[src/rtl/mod_reduce_pkg.sv]
// Shared types and elaboration-time helpers for the serial modular reducer:
// FSM state enum, ceil-division helper and fold-table generator.
package mod_reduce_pkg;

   typedef enum logic [1:0] {
      IDLE = 2'd0,
      RUN  = 2'd1,
      DONE = 2'd2
   } state_t;

   function automatic int ceil_div(input int a, input int b);
      return (a + b - 1) / b;
   endfunction

   // (h * 2^res_w) mod modulus; only ever evaluated on constants
   function automatic logic [63:0] fold_val(input int unsigned h,
                                            input int unsigned modulus,
                                            input int unsigned res_w);
      logic [63:0] t;
      t = 64'(h) << res_w;
      return t % 64'(modulus);
   endfunction

endpackage

[src/rtl/mod_fold_lut.sv]
// Combinational fold table: maps the bits of a Horner step that overflow the
// residue width back into the residue domain, fold[h] = (h * 2^RES_W) mod MODULUS.
module mod_fold_lut
   import mod_reduce_pkg::*;
#(
   parameter int MODULUS = 4051,
   parameter int RES_W   = 12,
   parameter int CHUNK_W = 6
) (
   input  logic [CHUNK_W-1:0] hi_i,
   output logic [RES_W-1:0]   fold_o
);

   logic [RES_W-1:0] fold_tab_w [2**CHUNK_W];

   for (genvar g = 0; g < 2**CHUNK_W; g++) begin : g_tab
      assign fold_tab_w[g] = RES_W'(fold_val(g, MODULUS, RES_W));
   end

   assign fold_o = fold_tab_w[hi_i];

endmodule

[src/rtl/mod_reduce_serial.sv]
// Serial MSB-first Horner reducer: operand mod MODULUS, CHUNK_W bits per cycle.
// Optional leading-zero-chunk skip when MOD_REDUCE_EARLY_EXIT_EN is defined.
//
//   state | meaning
//   IDLE  | waiting for an operand, in_ready high
//   RUN   | folding one chunk per cycle, idx counts down to 0
//   DONE  | result presented, held until out_ready
module mod_reduce_serial
   import mod_reduce_pkg::*;
#(
   parameter int MODULUS = 4051,
   parameter int IN_W    = 300,
   parameter int CHUNK_W = 6,
   parameter int RES_W   = 12
) (
   input  logic             clk,
   input  logic             rst_n,
   input  logic             in_valid,
   output logic             in_ready,
   input  logic [IN_W-1:0]  in_data,
   output logic             out_valid,
   input  logic             out_ready,
   output logic [RES_W-1:0] out_res,
   output logic             busy
);

   localparam int NCHUNK = ceil_div(IN_W, CHUNK_W);
   localparam int PAD_W  = NCHUNK * CHUNK_W;
   localparam int IDX_W  = (NCHUNK > 1) ? $clog2(NCHUNK) : 1;
   localparam logic [RES_W+1:0] MOD_X = (RES_W+2)'(MODULUS);

   if (!(MODULUS > 2**(RES_W-1) && MODULUS < 2**RES_W)) begin : g_bad_modulus
      $error("mod_reduce_serial: MODULUS out of range for RES_W");
   end
   if (CHUNK_W < 1 || CHUNK_W > RES_W) begin : g_bad_chunk
      $error("mod_reduce_serial: CHUNK_W out of range");
   end

   state_t             state_q, state_d;
   logic [RES_W-1:0]   acc_q, acc_d;
   logic [IDX_W-1:0]   idx_q, idx_d;
   logic [RES_W-1:0]   res_q, res_d;
   logic [PAD_W-1:0]   opnd_q, opnd_d;

   logic [PAD_W-1:0]         in_pad_w;
   logic [IDX_W-1:0]         start_idx_w;
   logic [CHUNK_W-1:0]       chunk_w;
   logic [RES_W+CHUNK_W-1:0] t_w;
   logic [RES_W-1:0]         fold_w;
   logic [RES_W+1:0]         s_w, s1_w;
   logic [RES_W-1:0]         step_w;

   assign in_pad_w = PAD_W'(in_data);

`ifdef MOD_REDUCE_EARLY_EXIT_EN
   // Highest nonzero chunk; an all-zero operand still takes one step at idx 0
   always_comb begin
      start_idx_w = '0;
      for (int k = 0; k < NCHUNK; k++) begin
         if (|in_pad_w[k*CHUNK_W +: CHUNK_W]) start_idx_w = IDX_W'(k);
      end
   end
`else
   assign start_idx_w = IDX_W'(NCHUNK - 1);
`endif

   assign chunk_w = opnd_q[idx_q*CHUNK_W +: CHUNK_W];
   assign t_w     = {acc_q, chunk_w};

   mod_fold_lut #(
      .MODULUS (MODULUS),
      .RES_W   (RES_W),
      .CHUNK_W (CHUNK_W)
   ) u_fold (
      .hi_i   (t_w[RES_W+CHUNK_W-1:RES_W]),
      .fold_o (fold_w)
   );

   // fold <= M-1 and lo < 2M, so two conditional subtracts always suffice
   always_comb begin
      s_w    = {2'b00, fold_w} + {2'b00, t_w[RES_W-1:0]};
      s1_w   = (s_w >= MOD_X) ? (s_w - MOD_X) : s_w;
      step_w = (s1_w >= MOD_X) ? RES_W'(s1_w - MOD_X) : RES_W'(s1_w);
   end

   always_comb begin
      state_d = state_q;
      acc_d   = acc_q;
      idx_d   = idx_q;
      res_d   = res_q;
      opnd_d  = opnd_q;
      case (state_q)
         IDLE: begin
            if (in_valid) begin
               state_d = RUN;
               opnd_d  = in_pad_w;
               acc_d   = '0;
               idx_d   = start_idx_w;
            end
         end
         RUN: begin
            acc_d = step_w;
            if (idx_q == '0) begin
               res_d   = step_w;
               state_d = DONE;
            end else begin
               idx_d = idx_q - 1'b1;
            end
         end
         DONE: begin
            if (out_ready) state_d = IDLE;
         end
         default: state_d = IDLE;
      endcase
   end

   always_ff @(posedge clk) begin
      if (!rst_n) begin
         state_q <= IDLE;
         acc_q   <= '0;
         idx_q   <= '0;
         res_q   <= '0;
      end else begin
         state_q <= state_d;
         acc_q   <= acc_d;
         idx_q   <= idx_d;
         res_q   <= res_d;
      end
   end

   // Operand store needs no reset: it is only read in RUN, after a load
   always_ff @(posedge clk) begin
      opnd_q <= opnd_d;
   end

   assign in_ready  = (state_q == IDLE);
   assign out_valid = (state_q == DONE);
   assign busy      = (state_q != IDLE);
   assign out_res   = res_q;

endmodule

[config.mk]
export PLATFORM = ihp-sg13g2
export DESIGN_NAME = mod_reduce_serial
export DESIGN_NICKNAME = d
export VERILOG_FILES = /design/src/rtl/mod_reduce_pkg.sv /design/src/rtl/mod_fold_lut.sv /design/src/rtl/mod_reduce_serial.sv
export SDC_FILE = /design/constraint.sdc
export NUM_CORES = 1
export LEC_CHECK = 0
export BUFFER_PORTS_ARGS = -buffer_cell sg13g2_buf_2
export CORE_MARGIN = 17
export CORE_UTILIZATION = 62
export CTS_CLUSTER_SIZE = 7
export DETAILED_ROUTE_END_ITERATION = 10
export PLACE_DENSITY = 0.9
export SETUP_SLACK_MARGIN = 0.15
export SYNTH_ARGS = -nofsm -noshare
export SYNTH_HDL_FRONTEND = slang
export SYNTH_SLANG_ARGS = --single-unit
[constraint.sdc]
create_clock -name clk -period 7.8 [get_ports clk]
set_input_delay 0.39 -clock clk [delete_from_list [all_inputs] [get_ports clk]]
set_output_delay 0.39 -clock clk [all_outputs]
set_load 0.005 [all_outputs]
==> summary.txt, run 1 <==
Critical path
  – Worst-path cell with the longest stage delay: a221oi_1
  – Worst setup path end: acc_q[6]
  – WP depth: 22
  – Crit path launch: idx_q[1]
  – R2r startpoint: idx_q[1]
  – Crit path max fanout: 8
  – Reg2Reg Setup Slack: 3020 ps
  – Most frequent CP cell: buf_1
  – Reg-to-reg endpoint: acc_q[6]
  – Startpoint types: flip-flop
  – R2R cell count: 22
  – Slowest stage delay, CP: 310 ps
  – Delay-heaviest family, CP: compound AO/OA/AOI/OAI gates
  – Crit-path cells: buf_1 -> buf_1 -> buf_1 -> buf_1 -> buf_1 -> mux4_1 -> nand2_1 -> nand4_1 -> o21ai_1 -> a21o_1 -> a22oi_1 -> a21o_2 -> a221oi_1 -> o21ai_1 -> xnor2_1 -> or3_1 -> or4_1 -> a22oi_1 -> and2_1 -> mux2_1 -> xnor2_1 -> o21ai_1
  – Worst setup EP type: flip-flop
  – Arrival time worst endpoint: 4970 ps
  – Crit path kind: reg2reg
  – WP data required: between 7000 and 8000 ps
  – WP buf/inv: 5

Die
  – Die footprint: 68100 um^2
  – Starting Density: 63.2%
  – DIE WIDTH: 261 um
  – Core box area: 50500 um^2
  – Tap cell count: 0
  – Chip height: 261 um
  – # rows: between 50 and 60
  – IO Pins: between 300 and 400

Pwr
  – Combinational share of power: around 18%
  – Switching Share: 21.3%
  – Power Dens Cells: ~140 nW/um^2
  – Register share of total power: a little over half
  – Peak supply drop: 2.21 mV
  – Internal Pwr Total: 4210 uW
  – Sw power: 1140 uW
  – Leak: 1.07 uW
  – Pwr Total: 5350 uW
  – Clock power frac: 28.0%

Timing
  – Tcrit/Tclk final: 61.3%
  – FMAX: roughly 0.21 GHz
  – RSZ-0062 raised after global routing: no
  – Finish-stage setup viols: 0
  – Final worst slack: 3020 ps
  – Setup tns final: 0 ps
  – Fin. max-slew vios: 0
  – Slew @ Worst Pin: around 430 ps
  – Max-fanout violation count: 0
  – Max transition margin: between 80% and 90%
  – Tmin final: 4780 ps
  – Final Hold Fails: 0
  – Clock Skews: 10.7 ps

Global route
  – First-pass GRT wire length: 109 mm
  – GRT Overall Usage: about 14%
  – GR Overflow Total: 0
  – Vias in the first global route: around 14000
  – Largest net degree at the start of global routing: 9
  – Initial antenna violation count: 0

Placement
  – Hpwl dp: 57.3 mm
  – Port Buffers: 318
  – Dpl ws: 3100 ps
  – RD Place Congestion: 0.590

Routing
  – Wire length on Metal3: roughly 31 mm
  – DR vias/cell: 6.47
  – DR DRC count: 0
  – DR WL Metal4: 4.16 mm
  – Drt pass-1 iters: 4
  – DRT Metal2 WL: a little under 40 mm
  – DRT iter0 DRCs: 1022
  – Vias: between 10000 and 15000
  – Avg WL per Cell: 34.9 um
  – Routed wire length: 74.1 mm
  – Detail Route Antenna Nets: 0

Cells and area
  – Area delta synth->final: 21.1%
  – Final net count: 2427
  – Ratio of cells with drive above 1 in the final layout: approximately 19%
  – Most common cell after layout, fill and taps aside: mux2_1
  – Ant diodes: 0
  – Most frequent cells in the layout: mux2_1 (345), dfrbpq_1 (332), tiehi (332), buf_2 (318), buf_1 (118)

Logic synthesis
  – Synth Warn #: 1
  – Gate Count Post-Synth: 1436
  – Synth cell types: 41
  – Top cell type's share of synthesized area: 50.9%
  – Synth top area cells: dfrbpq_1 (51%), mux2_1 (20%), mux4_1 (7.3%), o21ai_1 (1.8%), nand2_1 (1.7%)
  – Synth area leader: dfrbpq_1
  – Main synth FF type: dfrbpq_1
  – Synth Register Bits: 332
  – Mapped Avg Cell Area: between 20 and 25 um^2
  – Synthesized area: 32000 um^2
  – Post-synthesis sequential area ratio: 50.9%

Outcome
  – Outcome: finished, final reports clean

Clocking
  – CTS-repair resized insts: 0
  – CTS buffer count: 57
  – Worst-path clk slew: about 30 ps
  – Clock buffer depth: 3
  – Post-CTS setup buffers: 0
  – H-tree depth: 3
  – Clock sink count: approximately 330
  – Clock Latency Late Sink: 320 ps
  – Root buf cell: buf_8
  – CTS Hold Bufs: 0
  – CTS tree: built

Run
  – Max-Cap Viols: 0

Min path
  – Hold WC Path Type: in2reg
-- layout make-up --
| type | count | area (um^2) |
|---|---|---|
| repair buffers | 436 | 3740 |
| multi-input cells | 944 | 13800 |
| fillers | 1770 | 11800 |
| inverters | 20 | 112 |
| clock buffers | 57 | 2390 |
| clock inverters | 1 | 10.9 |
| flip-flops and latches | 332 | 16300 |
| tie cells | 332 | 2410 |
-- Yosys cell counts, types with 16 or more instances --
cell type and n:
buf_8 17, mux2_1 345, a22oi_1 24, mux4_1 61, a221oi_1 19, buf_2 23, a21oi_1 57, nand3_1 51
o21ai_1 64, buf_1 72, xnor2_1 19, and2_1 22, nand2b_1 22, nor2b_1 20, dfrbpq_1 332, nor2_1 61
buf_4 18, nand2_1 75, inv_1 18, a21o_1 16
-- layer usage --
| layer | vias to the layer above | part of all wire [%] | track usage, % |
|---|---|---|---|
| Metal1 | 6545 | - | - |
| Metal2 | 6596 | 52 | 35.4 |
| Metal4 | 2 | 5.6 | 0.796 |
| Metal5 | - | 0.011 | 0 |
| Metal3 | 590 | 42 | 21.1 |
-- power groups by stage --
| stage | logic [uW] | registers, uW | clock network (uW) |
|---|---|---|---|
| after floorplan | 780 | 2810 | 0 |
| after global placement | 913 | 2860 | 0 |
| after detailed placement | 939 | 2880 | 0 |
| after CTS | 957 | 2870 | 1490 |
| after global routing | 1040 | 2900 | 1550 |
| final | 976 | 2880 | 1500 |
-- state kept, by name, indices dropped and copies added, names as in the netlist --
| signal | cells |
|---|---|
| idx_q | 6 |
| state_q | 2 |
| opnd_q | 300 |
| out_res | 12 |
| acc_q | 12 |
-- how the worst min path moves through the flow --
stage,start,end,depth (start not counted),slack [ps]
floorplan,out_res[1],out_res[1],2,270
global placement,out_res[4],out_res[4],2,290
detailed placement,out_res[7],out_res[7],2,290
CTS,in_data[145],opnd_q[145],2,230
global route,in_data[74],opnd_q[74],2,220
finish,in_data[236],opnd_q[236],2,260
-- per-stage QoR --
step	hold WS (ps)	std cells	utilization (%)	cell area, um^2
6_report	255	2122	76.6	38700
5_1_grt	219	2122	76.6	38700
4_1_cts	226	2122	76.6	38700
3_5_place_dp	288	2064	71.8	36300
3_3_place_gp	287	2064	71.8	36300
2_1_floorplan	275	1767	-	34400
-- kinds of logic after synthesis --
logic type,count (synthesis),synth area share (%)
muxes,406,26.9
DFF,332,50.9
and+or+nand+nor,329,9.16
buffers and inverters,159,5.99
other,1,0.0227
AOI/OAI and AO/OA,183,5.89
xor gates and xnor gates,26,1.18
-- worst register-to-register path, delay by kind of cell, from the launching register on --
family                    cells  stage delay [ps]
buffers and inverters         5             1290
DFF                           1              190
muxes                         2              510
and+or+nand+nor               5              850
AOI/OAI and AO/OA             8             1560
xor gates and xnor gates      2              260
Power figures use the tool's default switching activity.
==> inputs of run 2 (changes only) <==
--- a/config.mk
+++ b/config.mk
@@ -5,12 +5,13 @@
 export SDC_FILE = /design/constraint.sdc
 export NUM_CORES = 1
 export LEC_CHECK = 0
+export ABC_AREA = 1
 export BUFFER_PORTS_ARGS = -buffer_cell sg13g2_buf_2
 export CORE_MARGIN = 17
-export CORE_UTILIZATION = 62
+export CORE_UTILIZATION = 57
 export CTS_CLUSTER_SIZE = 7
 export DETAILED_ROUTE_END_ITERATION = 10
-export PLACE_DENSITY = 0.9
+export PLACE_DENSITY = 0.84
 export SETUP_SLACK_MARGIN = 0.15
 export SYNTH_ARGS = -nofsm -noshare
 export SYNTH_HDL_FRONTEND = slang
==> constraint.sdc (replaced) <==
create_clock -name clk -period 4.5 [get_ports clk]
set_input_delay 0.225 -clock clk [delete_from_list [all_inputs] [get_ports clk]]
set_output_delay 0.225 -clock clk [all_outputs]
set_load 0.005 [all_outputs]
==> summary.txt, run 2 <==
Outcome
  – Outcome: finished, final reports clean

Placement
  – RD Place Congestion: ~0.61
  – Port Buffers: 318
  – Placed insts: 2377
  – Hpwl dp: 57.9 mm
  – Dpl ws: roughly 630 ps

Logic synthesis
  – Top cell type's share of synthesized area: ~53%
  – Gate Count Post-Synth: ~1700
  – Count leader, synth: dfrbpq_1
  – Mux cell area share after synthesis: 15.2%
  – Post-synthesis sequential area ratio: around 53%
  – Main synth FF type: dfrbpq_1
  – Largest family of logic cells by synthesized area: simple AND/OR/NAND/NOR gates
  – Simple-gate area share of the yosys netlist: ~15%
  – Synth area leader: dfrbpq_1
  – Synth top cells by count: dfrbpq_1 (332), mux2_1 (257), nand2_1 (241)
  – Synth Warn #: 1
  – Synthesized area: roughly 31000 um^2
  – Synth cell types: 35
  – Mapped Avg Cell Area: about 18 um^2
  – Compound-Gate Fraction of Synth Area: a little under a tenth
  – XOR/XNOR share of the synthesized area: 0.805%
  – Synth top area cells: dfrbpq_1 (53%), mux2_1 (15%), nand2_1 (5.7%), a21oi_1 (4.5%), nor2_1 (4.2%)
  – Synth Register Bits: 332

Critical path
  – R2r startpoint: idx_q[1]
  – Crit path kind: reg2reg
  – Most frequent CP cell: nand2_2
  – Slowest stage delay, CP: 310 ps
  – Worst-path cell with the longest stage delay: dfrbpq_1
  – Delay-heaviest family, CP: simple AND/OR/NAND/NOR gates
  – Startpoint types: flip-flop
  – Crit path max fanout: 8
  – Arrival time worst endpoint: 4130 ps
  – WP buf/inv: 6
  – WP data required: 4690 ps
  – Crit path launch: idx_q[1]
  – Worst setup EP type: flip-flop

Clocking
  – H-tree depth: 3
  – Clock buffer depth: 3
  – Worst-path clk slew: 30 ps
  – Clock Latency Late Sink: 320 ps
  – CTS buffer count: 57
  – Post-CTS setup buffers: 0
  – Root buf cell: buf_8
  – CTS Hold Bufs: 0
  – CTS tree: built
  – Clock sink count: 332
  – CTS-repair resized insts: 0

Cells and area
  – Ant diodes: 0
  – Reg area: 16300 um^2
  – Final Non-Filler Cells: about 2400
  – Max reg flops: 300
  – Largest register by flop count: opnd_q
  – Area delta synth->final: 23.9%
  – Finished Core Util: between 70% and 80%
  – Ratio of cells with drive above 1 in the final layout: 17.8%
  – # fillers: between 2000 and 2500
  – Most frequent cells in the layout: dfrbpq_1 (332), tiehi (332), buf_2 (319), mux2_1 (257), nand2_1 (241)
  – Multi-input gate area: 12400 um^2
  – Final net count: 2740

Routing
  – DR DRC count: 0
  – DRT iter0 DRCs: 927
  – Vias: around 14000
  – DR vias/cell: 5.71
  – Drt pass-1 iters: 5
  – Avg WL per Cell: approximately 30 um
  – Routed wire length: 71.3 mm
  – Detail Route Antenna Nets: 0

Pwr
  – Peak supply drop: 9.94 mV
  – Switching Share: 22.6%
  – Combinational share of power: between 10% and 20%
  – Internal Pwr Total: 7310 uW
  – Sw power: 2130 uW
  – Leak: about 1.2 uW
  – Power Dens Cells: 248 nW/um^2
  – Clock power frac: roughly 27%
  – Register share of total power: 53.9%

Global route
  – Largest net degree at the start of global routing: 9
  – GRT Overall Usage: about an eighth
  – GR Overflow Total: 0
  – First-pass GRT wire length: 106 mm
  – Vias in the first global route: 14300
  – Initial antenna violation count: 0

Timing
  – RSZ-0062 raised after global routing: no
  – Tcrit/Tclk final: roughly 90%
  – Final worst slack: 559 ps
  – Tmin final: between 3000 and 4000 ps
  – Clock Skews: about 15 ps
  – FMAX: 0.254 GHz
  – Max-fanout violation count: 0
  – Final Hold Fails: 0
  – Fin. max-slew vios: 0
  – Slew @ Worst Pin: 617 ps
  – Max transition margin: 75.4%
  – Finish-stage setup viols: 0
  – Setup tns final: 0 ps

Die
  – Starting Density: 58.4%
  – DIE WIDTH: 266 um
  – Tap cell count: 0
  – Chip height: 266 um
  – Core box area: about 52000 um^2
  – # rows: 60
  – Die footprint: 70700 um^2
  – IO Pins: 319

Min path
  – Hold_sp: in_data[0]
  – Hold WC Path Type: in2reg

Run
  – Max-Cap Viols: 0
run 2: routing by layer:
layer / global-route usage (%) / vias to the layer above / share of wire [%] / routed length [um]
Metal5: 0 / - / 0 / 0
Metal4: 0.737 / 0 / 4.4 / 3140
Metal3: 20.4 / 445 / 43 / 30900
Metal2: 32.2 / 6323 / 52 / 37200
Metal1: - / 7136 / - / -
run 2: cell type report:
class | instances | share of cell area [%]
Sequential cell | 332 | 42.8
Multi-Input combinational cell | 1161 | 32.7
Timing Repair Buffer | 454 | 10.2
Tie cell | 332 | 6.34
Clock buffer | 57 | 6.29
Inverter | 98 | 1.60
Clock inverter | 1 | 0.0286
run 2: logic make-up after synthesis:
group,Yosys count
flops,332
other cells,1
mux,257
xor+xnor,17
buf+inv,205
compound gates,298
simple gates,589
run 2: final timing paths:
path | cells past startpoint | slack [ps] | end
setup reg to reg | 32 | 560 | acc_q[7]
hold / removal | 3 | 90 | opnd_q[0]
hold reg to reg | 2 | 300 | opnd_q[109]
setup / recovery | 32 | 560 | acc_q[7]
run 2: tightest hold or removal path: stages:
cell and delay, ps:
buf_2 50, nor2_1 30, a21oi_1 30
run 2: power groups by stage:
stage	Combinational, uW	Clock [uW]	Sequential, uW
6_report	1780	2570	5090
3_3_place_gp	1690	0	5090
3_5_place_dp	1740	0	5110
4_1_cts	1760	2570	5080
2_1_floorplan	1340	0	4980
5_1_grt	1960	2680	5130
run 2: per-stage QoR:
stage / total power [uW] / cell area (um^2) / hold WS, ps
6_report: 9440 / 38000 / 87.0
5_1_grt: 9770 / 38000 / 52.0
4_1_cts: 9420 / 38000 / 64.7
3_5_place_dp: 6850 / 35600 / 284
3_3_place_gp: 6780 / 35600 / 281
2_1_floorplan: 6320 / 33100 / 269
